--- config.mk ---
export PLATFORM = asap7
export DESIGN_NAME = hazard_sched_ctrl
export DESIGN_NICKNAME = d
export VERILOG_FILES = /design/src/rtl/hazard_sched_ctrl_pkg.sv /design/src/rtl/hazard_sched_ctrl_hazard_detect.sv /design/src/rtl/hazard_sched_ctrl.sv
export SDC_FILE = /design/constraint.sdc
export NUM_CORES = 1
export LEC_CHECK = 0
export BUFFER_PORTS_ARGS = -buffer_cell BUFx2_ASAP7_75t_R
export CAP_MARGIN = 25
export CORE_MARGIN = 1.2
export CORE_UTILIZATION = 45
export CORNER = WC
export DETAILED_ROUTE_END_ITERATION = 8
export PLACE_DENSITY = 0.68
export SYNTH_ARGS = -nofsm -noshare
export SYNTH_HDL_FRONTEND = slang
export SYNTH_SLANG_ARGS = --single-unit
--- constraint.sdc ---
# times in ps, capacitances in fF
create_clock -name clk -period 640 [get_ports clk]
set_input_delay 128 -clock clk [delete_from_list [all_inputs] [get_ports clk]]
set_output_delay 128 -clock clk [all_outputs]
set_load 10 [all_outputs]
--- src/rtl/hazard_sched_ctrl_pkg.sv ---
// rtl/hazard_sched_ctrl_pkg.sv - shared FSM encodings and parameter defaults for the hazard scheduler
package hazard_sched_ctrl_pkg;

  typedef enum logic [1:0] {
    HS_RUN     = 2'd0,
    HS_MD_BUSY = 2'd1,
    HS_MD_DONE = 2'd2
  } hs_state_e;

  localparam int MD_TIMEOUT_DEFAULT = 64;
  localparam int CNT_W_DEFAULT      = 16;

endpackage

--- src/rtl/hazard_sched_ctrl_hazard_detect.sv ---
// rtl/hazard_sched_ctrl_hazard_detect.sv - combinational load-use comparator between ID sources and an EX load
module hazard_detect (
  input  logic [4:0] id_rs1,
  input  logic [4:0] id_rs2,
  input  logic       id_uses_rs1,
  input  logic       id_uses_rs2,
  input  logic       ex_wb_load,
  input  logic [4:0] ex_wb_rd,
  output logic       load_use
);

  logic rs1_hit;
  logic rs2_hit;

  // x0 never carries a real value, so a load targeting it cannot create a dependency
  assign rs1_hit  = id_uses_rs1 && (id_rs1 == ex_wb_rd);
  assign rs2_hit  = id_uses_rs2 && (id_rs2 == ex_wb_rd);
  assign load_use = ex_wb_load && (ex_wb_rd != 5'd0) && (rs1_hit || rs2_hit);

endmodule

--- src/rtl/hazard_sched_ctrl.sv ---
// rtl/hazard_sched_ctrl.sv - pipeline stall/flush/bubble scheduler with MUL/DIV sequencing and watchdog
// Optional perf counters enabled by defining HAZARD_PERF_CNT_EN.
module hazard_sched_ctrl
  import hazard_sched_ctrl_pkg::*;
#(
  parameter int MD_TIMEOUT = MD_TIMEOUT_DEFAULT,
  parameter int CNT_W      = CNT_W_DEFAULT
) (
  input  logic             clk,
  input  logic             rst,
  input  logic [4:0]       id_rs1,
  input  logic [4:0]       id_rs2,
  input  logic             id_uses_rs1,
  input  logic             id_uses_rs2,
  input  logic             ex_wb_load,
  input  logic [4:0]       ex_wb_rd,
  input  logic             ex_mispredict,
  input  logic             ex_is_muldiv,
  input  logic             md_done,
  output logic             pc_stall,
  output logic             if_id_stall,
  output logic             if_id_flush,
  output logic             id_ex_stall,
  output logic             id_ex_flush,
  output logic             ex_mem_bubble,
  output logic             md_start,
  output logic             md_timeout
`ifdef HAZARD_PERF_CNT_EN
  ,
  output logic [CNT_W-1:0] perf_lu_stalls,
  output logic [CNT_W-1:0] perf_md_stalls,
  output logic [CNT_W-1:0] perf_flushes
`endif
);

  localparam int               WD_LAST_I = (MD_TIMEOUT > 0) ? (MD_TIMEOUT - 1) : 0;
  localparam logic [CNT_W-1:0] WD_LAST   = CNT_W'(WD_LAST_I);
  localparam logic             WD_EN     = (MD_TIMEOUT > 0);

  hs_state_e        state;
  logic [CNT_W-1:0] wd_cnt;
  logic             load_use;
  logic             in_run;
  logic             in_busy;
  logic             take_flush;
  logic             take_start;
  logic             take_lu;

  hazard_detect u_hazard_detect (
    .id_rs1      (id_rs1),
    .id_rs2      (id_rs2),
    .id_uses_rs1 (id_uses_rs1),
    .id_uses_rs2 (id_uses_rs2),
    .ex_wb_load  (ex_wb_load),
    .ex_wb_rd    (ex_wb_rd),
    .load_use    (load_use)
  );

  // Gating with rst keeps every control quiet while reset is held, even if EX still shows a muldiv
  assign in_run     = !rst && (state == HS_RUN);
  assign in_busy    = !rst && (state == HS_MD_BUSY);
  assign take_flush = in_run && ex_mispredict;
  assign take_start = in_run && !ex_mispredict && ex_is_muldiv;
  assign take_lu    = in_run && !ex_mispredict && !ex_is_muldiv && load_use;

  assign pc_stall      = take_start || take_lu || in_busy;
  assign if_id_stall   = take_start || take_lu || in_busy;
  assign if_id_flush   = take_flush;
  assign id_ex_stall   = take_start || in_busy;
  assign id_ex_flush   = take_flush || take_lu;
  assign ex_mem_bubble = take_start || in_busy;
  assign md_start      = take_start;

  always_ff @(posedge clk or posedge rst) begin
    if (rst) begin
      state      <= HS_RUN;
      wd_cnt     <= '0;
      md_timeout <= 1'b0;
    end else begin
      case (state)
        HS_RUN: begin
          if (take_start) begin
            state  <= HS_MD_BUSY;
            wd_cnt <= '0;
          end
        end
        HS_MD_BUSY: begin
          if (md_done) begin
            state <= HS_MD_DONE;
          end else if (WD_EN && (wd_cnt == WD_LAST)) begin
            // Abandon the op; the EX instruction leaves with whatever the unit holds
            md_timeout <= 1'b1;
            state      <= HS_RUN;
          end else if (wd_cnt != '1) begin
            wd_cnt <= wd_cnt + 1'b1;
          end
        end
        HS_MD_DONE: state <= HS_RUN;
        default:    state <= HS_RUN;
      endcase
    end
  end

`ifdef HAZARD_PERF_CNT_EN
  always_ff @(posedge clk or posedge rst) begin
    if (rst) begin
      perf_lu_stalls <= '0;
      perf_md_stalls <= '0;
      perf_flushes   <= '0;
    end else begin
      if (take_lu && (perf_lu_stalls != '1))
        perf_lu_stalls <= perf_lu_stalls + 1'b1;
      if ((take_start || in_busy) && (perf_md_stalls != '1))
        perf_md_stalls <= perf_md_stalls + 1'b1;
      if (take_flush && (perf_flushes != '1))
        perf_flushes <= perf_flushes + 1'b1;
    end
  end
`endif

endmodule

* Word level (Yosys, flattened, before mapping) *
Index checks and enable logic that the tools add are counted.

storage, ports and cells
  word-level logic and storage cells = 49
  bits in registers = 19

operators by class
  reductions and logical operators = 25
  equal/unequal tests = 10
  add/sub/neg operators = 1
  bitwise logic cells = 1
  muxes and demuxes = 9

operators by type and width
  cell                   number
  $mux 16                4
  $pmux 16 s2            1
  $add 16x1->16 const B  1
  $eq 16x6->1 const B    1
  $ne 16x16->1 const B   1
  $logic_and 1x1->1      11
  $eq 5x5->1             2
  $mux 2                 3
  $ne 2x2->1 const B     3
  $logic_or 1x1->1       5
  $reduce_and 5->1       1
  $reduce_bool 5->1      1
  $pmux 2 s2             1
  $logic_not 1->1        3
  $ne 3x2->1 const B     1
  $reduce_and 3->1       1
  $eq 2x1->1 const B     1
  $logic_not 2->1        1
  $ne 2x1->1 const B     1
  $reduce_and 2->1       1
  $reduce_bool 2->1      1
  $not 1->1              1

* Depth between registers and ports, before layout *
Gate-level depths: netlist of the first run.

  word-level depth = 7
  depth in mapped cells = 8
  gate-level depth less buffers = 5

* Cells and area by module *
From an unflattened synthesis of the first run, not the netlist that was laid out.

unflattened totals
  cells, all modules = 165
  area, all modules = 22.337 um^2

by module, submodules not included
  module             sequential area each (um^2)  cells an instance  instances  area each (um^2)
  hazard_sched_ctrl  7.203                        148                1          19.960
  hazard_detect      0.000                        17                 1          2.377

* Least setup slack after synthesis of the first run *
Ideal clock, no wire load.

  kind = input -> output
  start point = input ex_is_muldiv
  end point = output pc_stall
  setup slack = -94.4 ps
  stages = 6
  path buffers = 1
  arrival = 606.4 ps
  cells stage by stage = INVx1 -> OR5x1 -> INVx1 -> AO21x1 -> OR2x2 -> BUFx2

RTL lines
  element                         RTL line                 text
  start, declared                 hazard_sched_ctrl.sv:18  input logic ex_is_muldiv,
  $logic_and 1x1->1               hazard_sched_ctrl.sv:63  assign take_start = in_run && !ex_mispredict && ex_is_muldiv;
  named net md_start              hazard_sched_ctrl.sv:26  output logic md_start,
  $logic_or 1x1->1 (2 in series)  -
  end, declared                   hazard_sched_ctrl.sv:20  output logic pc_stall,

The timed path passes the listed nets, and every way through them passes these cells.

* Final worst setup path of the first run *
  start point = register state[1]
  end point = output pc_stall

on the way
  word-level cells in the longest chain between the ends = 7

RTL lines
  element                          RTL line                                          text
  start, declared                  hazard_sched_ctrl.sv:40                           hs_state_e state;
  start signal, assigned           hazard_sched_ctrl.sv:76                           state <= HS_RUN;
  start signal, assigned           hazard_sched_ctrl.sv:83                           state <= HS_MD_BUSY;
  start signal, assigned           hazard_sched_ctrl.sv:89                           state <= HS_MD_DONE;
  $logic_not 2->1                  hazard_sched_ctrl.sv:60                           assign in_run = !rst && (state == HS_RUN);
  $logic_and 1x1->1                hazard_sched_ctrl.sv:60
  $logic_and 1x1->1                hazard_sched_ctrl.sv:63, hazard_sched_ctrl.sv:64
  $logic_and 1x1->1 (2 in series)  hazard_sched_ctrl.sv:64                           assign take_lu = in_run && !ex_mispredict && !ex_is_muldiv && load_use;
  $logic_or 1x1->1                 hazard_sched_ctrl.sv:66                           assign pc_stall = take_start || take_lu || in_busy;
  $logic_or 1x1->1 *               hazard_sched_ctrl.sv:66

Every way passes the cells marked *; elsewhere a longest branch is shown, timed or not.

==> results.yml, run 1 <==
floorplan:
  dieHeight_um: 9.21
  ios: 31
  initial_core_util: 0.477
  dieArea_um2: 84.8
  coreArea_um2: 43.7
  floorplan.rows: 24
  die_w_um: 9.21
synth:
  synthCells: 157
  netlist_area_um2: 20.9
  synthArstFlopShare: 1.00
  syn_avg_cell_area_um2: 0.133
  synth_top_area_frac: 0.345
  synth_top_cell_by_area: "DFFASRHQNx1"
  synth-seq-cells: 19
  synth_warnings: 1
  yosysSeqAreaShare: 0.345
  synth_ff_type: "DFFASRHQNx1"
  ys_top_cells_by_area: "DFFASRHQNx1, XNOR2x2, OR3x1, INVx1, AOI211x1"
  synthDistinctLibCells: 32
setup_path:
  crit_slowest_cell: "DFFASRHQNx1"
  cp-start-kind: "register"
  crit_buf_inv: 3
  cp.required_ps: 512
  arrival_ps: 468
  critPathTopFamily: "flip-flops"
  end_kind: "output pin"
  crit_path_cell_trace: "INVx1 > OR5x1 > INVx2 > AO21x2 > OR2x6 > BUFx2"
  crit_fanout: 8
  max_stage_delay_ps: 129
  crit_type: "reg2out"
detailed_routing:
  wl_per_cell_um: 1.65
  m4WireLength_um: 32
  ant_nets: 0
  drc: 0
  m3_length_um: 191
  drt-initial-drc-count: 15
  post_drt_via_cell_ratio: 6.53
  drt-m2-wl_um: 162
  via_count: 1606
  wl_um: 405
  drt_pre_antenna_iters: 2
clocking:
  cts.clk_slew.worst_paths_ps: 54
  htreeDepth: 1
  cts_tree: "built"
  clk_latency_ps: 69
  cts_setup_buffers: 0
  clock-sinks: 19
  hold_buffers: 0
  cts_root_buf: "BUFx2"
  clockBufferDepth: 2
  cts-resized-gates: 0
  cts_buffers: 3
sta:
  clock.fmax_mhz: 1680
  worst_slew_pin_slew_ps: 154
  fin_tns_setup_ps: 0
  max_slew_margin: 0.519
  setup_viol: 0
  period_minus_slack_ps: 596
  rsz0062_at_grt: "false"
  final.period_utilization: 0.932
  clock_skew_ps: 6.98
  slew_violations: 0
  finalHoldViolCount: 0
global_route:
  grt_pass1_vias: 1509
  grt_max_degree: 24
  grt_pass1_wl_um: 681
  grt_overflow: 0
  grtUsageTotal: 0.0593
hold_path:
  hp-class: "in2reg"
finish:
  area_growth_syn_to_layout_pct: 19.0
  diodes: 0
  fill_cells: 243
  layout_commonest_cell: "BUFx2"
  drive_gt1_frac: 0.364
  layout_common_cells: "BUFx2, INVx1, DFFASRHQNx1, TIEHIx1, OR3x1"
  final_nets: 222
run_status:
  status: "completed"
placement:
  hpwl_um: 311
  place.gp.congestion: 0.543
  port_buffers: 30
power:
  peakVddDrop_mv: 0.655
  power_density_nw_per_um2: 2290
  finalPower_uw: 56.8
  p_leak_nw: 260
run:
  drv_cap: 0
## state kept, by name, summed over array words and instances (netlist names)
signal      cells
md_timeout      1
wd_cnt         16
state           2
## per-stage QoR
step	hold slack (ps)	cell area [um^2]	setup slack, ps	utilization	std cells
after floorplan	77.9	21.8	24.1	-	175
after global placement	82.4	24.4	107	0.558	242
after detailed placement	82.5	24.4	105	0.558	242
after CTS	74.1	24.8	44.1	0.568	246
after global routing	70.9	24.8	25.5	0.568	246
final	75.9	24.8	43.6	0.568	246
## power by group
group | switching (mW) | internal, mW | leakage (nW)
Sequential | 0.00172 | 0.0180 | 36.2
Combinational | 0.0108 | 0.00850 | 217
Clock | 0.00870 | 0.00890 | 7.07
## synth_stat cells, types with 4 or more instances
master / number
OA21x2: 8
OR3x1: 12
AO32x1: 4
DFFASRHQNx1: 19
AND2x2: 4
INVx1: 22
XNOR2x2: 10
AND4x1: 7
OAI21x1: 5
AOI211x1: 5
OR5x1: 4
AND3x1: 7
OR2x2: 5
NAND2x1: 4
BUFx2: 8
AO21x1: 4
OR4x1: 4
## cells by family after synthesis
kind of cell | share of synthesized area
buffers and inverters | 0.0950
AND/OR/NAND/NOR | 0.288
other | 0.00210
flip-flops | 0.345
XOR/XNOR | 0.0769
AO/OA/AOI/OAI | 0.193
## path summary, 6_finish.rpt
| check | start | endpoint | slack, ps | cells past startpoint |
|---|---|---|---|---|
| max in group asynchronous | rst | wd_cnt[0] | 478 | 3 |
| max reg2reg | wd_cnt[0] | wd_cnt[11] | 123 | 5 |
| max | state[1] | pc_stall | 44 | 6 |
| min reg2reg | md_timeout | md_timeout | 79 | 1 |
| min | md_done | state[1] | 76 | 2 |
| min in group asynchronous | rst | state[1] | 117 | 3 |
## per-layer routing
layer,global-route usage,part of all wire,up-vias
M1,-,-,618
M2,0.134,0.40,877
M3,0.116,0.47,90
M4,0.0161,0.079,21
M5,0.0216,0.044,0
M6,0,0,0
M7,0,0,-
## area by class of cell
cell class | instances | area [um^2] | share of cell area
tie | 19 | 0.831 | 0.0335
tap | 48 | 1.40 | 0.0564
timing repair buffer | 31 | 2.26 | 0.0910
inverter | 22 | 0.977 | 0.0393
sequential | 19 | 7.20 | 0.290
multi-input combinational | 103 | 11.7 | 0.473
clock buffer | 4 | 0.423 | 0.0170
No activity file was read; power rests on OpenSTA's default activity.
==> inputs of run 2 (changes only) <==
--- a/config.mk
+++ b/config.mk
@@ -7,6 +7,7 @@
 export LEC_CHECK = 0
 export BUFFER_PORTS_ARGS = -buffer_cell BUFx2_ASAP7_75t_R
 export CAP_MARGIN = 25
+export CORE_ASPECT_RATIO = 0.9
 export CORE_MARGIN = 1.2
 export CORE_UTILIZATION = 45
 export CORNER = WC
==> run 2 against run 1 <==
Power rose by 0.19%. Largest cell class unchanged. Combinational power barely moved. Maximum frequency fell by 1.2%. Largest power group is now combinational logic. First-iteration DRC count rose by 67%. Sequential share of layout area barely moved. Final cell count fell by 0.41%. Critical path depth did not move. Wire length rose by 4.4%.
==> results.yml, run 2 (same netlist as run 1, synthesis figures left out) <==
clocking:
  cts_setup_buffers: 0
  cts_tree: "built"
  cts.clk_slew.worst_paths_ps: 55
  clock-sinks: 19
  cts_root_buf: "BUFx2"
  clockBufferDepth: 2
  cts_buffers: 3
  clk_latency_ps: 70
  hold_buffers: 0
  cts-resized-gates: 0
  htreeDepth: 1
setup_path:
  end_kind: "output pin"
  crit_slowest_cell: "DFFASRHQNx1"
  crit_type: "reg2out"
  max_stage_delay_ps: 131
  cp.required_ps: 512
  cp-startpoint: "state[1]"
  worstReg2RegEnd: "wd_cnt[11]"
  r2r_start: "wd_cnt[0]"
  crit_path_cell_trace: "INVx1 > OR5x1 > INVx2 > AO21x2 > OR2x6 > BUFx2"
  rrSetupSlack_ps: 124
  crit_fanout: 8
  cp-start-kind: "register"
  arrival_ps: 475
  r2r_cells: 5
  setup.worst_path.end: "if_id_stall"
finish:
  layout_common_cells: "BUFx2, INVx1, DFFASRHQNx1, TIEHIx1, OR3x1"
  diodes: 0
  fin_cells: 245
  largest_reg_flops: 16
  fill_cells: 231
  largestRegisters: "wd_cnt: 16 flops, state: 2 flops, md_timeout: 1 flops"
  drive_gt1_frac: 0.367
  layout_commonest_cell: "BUFx2"
  final_nets: 223
  area_growth_syn_to_layout_pct: 19.1
  top_register: "wd_cnt"
sta:
  setup_viol: 0
  max_slew_margin: 0.514
  finalHoldViolCount: 0
  final.period_utilization: 0.943
  worst_slew_pin_slew_ps: 156
  clock.fmax_mhz: 1660
  fin_tns_setup_ps: 0
  period_minus_slack_ps: 603
  rsz0062_at_grt: "false"
  slew_violations: 0
  clock_skew_ps: 8.81
power:
  p_leak_nw: 262
  peakVddDrop_mv: 1.02
  finalPower_uw: 57.0
  power_density_nw_per_um2: 2290
detailed_routing:
  m4WireLength_um: 43
  drt-m2-wl_um: 142
  via_count: 1625
  drc: 0
  m3_length_um: 202
  top_layer: "M5"
  post_drt_via_cell_ratio: 6.63
  drt-initial-drc-count: 25
  wl_um: 423
  ant_nets: 0
  wl_per_cell_um: 1.73
  drt_pre_antenna_iters: 2
floorplan:
  coreArea_um2: 44.3
  dieHeight_um: 8.86
  die_w_um: 9.58
  ios: 31
  dieArea_um2: 84.8
  floorplan.rows: 23
  initial_core_util: 0.471
global_route:
  grt_pass1_wl_um: 705
  grtUsageTotal: 0.0648
  grt_max_degree: 24
  grt_overflow: 0
  grt_pass1_vias: 1605
hold_path:
  hp-class: "in2reg"
placement:
  port_buffers: 30
  hpwl_um: 329
  place.gp.congestion: 0.540
  placedCellCount: 241
run_status:
  status: "completed"
run:
  drv_cap: 0
run 2: cell count changes in the layout (fill, tap and decap cells not counted):
| cell | delta |
|---|---|
| BUFx2 | +1 |
run 2: power breakdown:
part | total, mW | switching [mW] | leakage [nW] | internal (mW)
Sequential | 0.0197 | 0.00170 | 36.2 | 0.0180
Clock | 0.0175 | 0.00860 | 7.07 | 0.00889
Combinational | 0.0198 | 0.0109 | 218 | 0.00861
Total | 0.0570 | 0.0212 | 262 | 0.0355
run 2: how the worst min path moves through the flow:
stage	start	endpoint	slack, ps	depth (start not counted)
after floorplan	md_timeout	md_timeout	78	1
after global placement	md_timeout	md_timeout	81	1
after detailed placement	md_timeout	md_timeout	84	1
after CTS	md_done	state[1]	74	2
after global routing	md_done	state[1]	71	2
final	md_done	state[1]	75	2
run 2: cell type report:
class | count | area, um^2 | area share
Multi-Input combinational cell | 103 | 11.7 | 0.472
Sequential cell | 19 | 7.20 | 0.290
Timing Repair Buffer | 32 | 2.33 | 0.0939
Tap cell | 46 | 1.34 | 0.0540
Inverter | 22 | 0.977 | 0.0393
Tie cell | 19 | 0.831 | 0.0335
Clock buffer | 4 | 0.423 | 0.0170
run 2: through the flow:
stage | cell area [um^2] | util | setup WS, ps | hold slack, ps
after CTS | 24.8 | 0.561 | 36.4 | 73.6
after global routing | 24.8 | 0.561 | 16.7 | 70.9
after floorplan | 21.8 | - | 24.1 | 77.9
final | 24.8 | 0.561 | 36.5 | 75.1
after detailed placement | 24.4 | 0.552 | 103 | 83.5
after global placement | 24.4 | 0.552 | 106 | 81.1
run 2: critical path, delay by kind of cell, from the launching register on:
family | cells | cell delay [ps]
AOI/OAI and AO/OA | 1 | 37
buffers and inverters | 3 | 115
DFF | 1 | 131
and+or+nand+nor | 2 | 120
run 2: layer usage:
metal,GRT usage,vias up
M3,0.135,100
M5,0.0318,0
M6,0,0
M1,-,620
M7,0,-
M4,0.0211,28
M2,0.128,877
==> inputs of run 3 (changes only) <==
==> constraint.sdc (replaced) <==
# times in ps, capacitances in fF
create_clock -name clk -period 701 [get_ports clk]
set_input_delay 140.2 -clock clk [delete_from_list [all_inputs] [get_ports clk]]
set_output_delay 140.2 -clock clk [all_outputs]
set_load 10 [all_outputs]
==> run 3 against run 2 <==
Combinational power down 11%. Final cell count is 0.41% lower. Register-to-register slack better by 59 ps. Critical path depth did not move. Core utilization decreased by 0.66 points. Non-clock buffer count shrank 1. Power down 16%. First-iteration DRC count grew 20%. Clock skew fell by 3.4 ps. Critical path type unchanged. Critical endpoint unchanged. Largest power group is now sequential cells.
==> results.yml, run 3 (same netlist as run 1, synthesis figures left out) <==
clocking:
  cts_tree: "built"
  cts_root_buf: "BUFx2"
  clk_latency_ps: 68
  clock-sinks: 19
  hold_buffers: 0
  cts-resized-gates: 0
  cts_setup_buffers: 0
  cts.clk_slew.worst_paths_ps: 52
  htreeDepth: 1
  clockBufferDepth: 2
  cts_buffers: 3
power:
  switchingPower_uw: 19.2
  p_leak_nw: 254
  p_comb_frac: 0.367
  clkPwrFrac: 0.258
  peakVddDrop_mv: 0.748
  power_density_nw_per_um2: 1950
  netSwitchingFraction: 0.400
  intPower_uw: 28.5
  seqPwrFrac: 0.375
setup_path:
  worstReg2RegEnd: "wd_cnt[11]"
  arrival_ps: 475
  cp.required_ps: 561
  rrSetupSlack_ps: 183
  end_kind: "output pin"
  crit_slowest_cell: "DFFASRHQNx1"
  crit_type: "reg2out"
  crit_buf_inv: 3
  cp-start-kind: "register"
  r2r_start: "wd_cnt[0]"
  critPathTopFamily: "flip-flops"
  crit_path_cell_trace: "INVx1 > OR5x1 > INVx2 > AO21x2 > OR2x2 > BUFx2"
  r2r_cells: 5
  max_stage_delay_ps: 131
  crit_fanout: 8
hold_path:
  worstHoldPathCells: 1
  hold_start: "md_timeout"
  hp-class: "reg2reg"
  hold_end: "md_timeout"
detailed_routing:
  wl_per_cell_um: 1.71
  drt-m2-wl_um: 152
  drt_pre_antenna_iters: 4
  m4WireLength_um: 49
  m3_length_um: 193
  via_count: 1623
  drt-initial-drc-count: 30
  post_drt_via_cell_ratio: 6.65
  wl_um: 418
  drc: 0
  ant_nets: 0
finish:
  multiInputGateArea_um2: 11.6
  layout_common_cells: "BUFx2, INVx1, DFFASRHQNx1, TIEHIx1, OR3x1"
  drive_gt1_frac: 0.364
  final_nets: 222
  diodes: 0
  area_growth_syn_to_layout_pct: 17.7
  fin_area_um2: 24.6
  fill_cells: 260
  top_register: "wd_cnt"
  largestRegisters: "wd_cnt: 16 flops, state: 2 flops, md_timeout: 1 flops"
  largest_reg_flops: 16
  seq_area_um2: 7.20
  post-route-util: 0.555
  layout_commonest_cell: "BUFx2"
sta:
  clock.fmax_mhz: 1630
  final.period_utilization: 0.877
  worst_hold_slack_ps: 79.1
  setup_viol: 0
  max_slew_margin: 0.515
  fin_ws_ps: 86.2
  worst_slew_pin_slew_ps: 155
  fin_tns_setup_ps: 0
  finalHoldViolCount: 0
  period_minus_slack_ps: 615
  slew_violations: 0
  clock_skew_ps: 5.43
  rsz0062_at_grt: "false"
floorplan:
  floorplan.rows: 23
  dieHeight_um: 8.86
  dieArea_um2: 84.8
  initial_core_util: 0.471
  coreArea_um2: 44.3
  die_w_um: 9.58
  ios: 31
placement:
  place.gp.congestion: 0.550
  dp_worst_setup_slack_ps: 138
  hpwl_um: 319
  port_buffers: 30
  place_area_um2: 24.3
run:
  drv_cap: 0
run_status:
  status: "completed"
global_route:
  grt_pass1_wl_um: 676
  grt_max_degree: 24
  grt_pass1_vias: 1491
  grtUsageTotal: 0.0615
  grt_overflow: 0
-- run 3: changes by cell type in the layout (fill, tap and decap cells not counted), sizes merged --
cell  delta
BUF      -1
-- run 3: final cells by class --
class	count	area share
Multi-Input combinational cell	103	0.474
Tie cell	19	0.0338
Clock buffer	4	0.0119
Inverter	22	0.0398
Timing Repair Buffer	31	0.0920
Tap cell	46	0.0546
Sequential cell	19	0.293
-- run 3: layer usage --
layer | vias to the layer above | share of wire | GRT usage
M4 | 17 | 0.12 | 0.0235
M5 | 0 | 0.055 | 0.0222
M6 | 0 | 0 | 0
M2 | 888 | 0.36 | 0.137
M7 | - | 0 | 0
M3 | 100 | 0.46 | 0.118
M1 | 618 | - | -
-- run 3: how the worst max path moves through the flow --
stage / from / endpoint / depth (start not counted)
3_3_place_gp: rst / id_ex_flush / 6
4_1_cts: state[1] / if_id_stall / 6
5_1_grt: state[1] / if_id_stall / 6
3_5_place_dp: ex_is_muldiv / if_id_stall / 7
6_report: state[1] / if_id_stall / 6
2_1_floorplan: ex_is_muldiv / pc_stall / 6
-- run 3: power groups by stage --
stage               Clock [mW]  Combinational, mW  Sequential [mW]
finish                  0.0124             0.0176           0.0180
detailed placement           0             0.0176           0.0185
floorplan                    0             0.0142           0.0183
global route            0.0134             0.0184           0.0181
global placement             0             0.0173           0.0185
CTS                     0.0125             0.0176           0.0180
-- run 3: stage by stage --
step                      total power [mW]  cells
final                               0.0479    244
after global routing                0.0499    244
after CTS                           0.0481    244
after detailed placement            0.0361    240
after global placement              0.0358    240
after floorplan                     0.0325    175
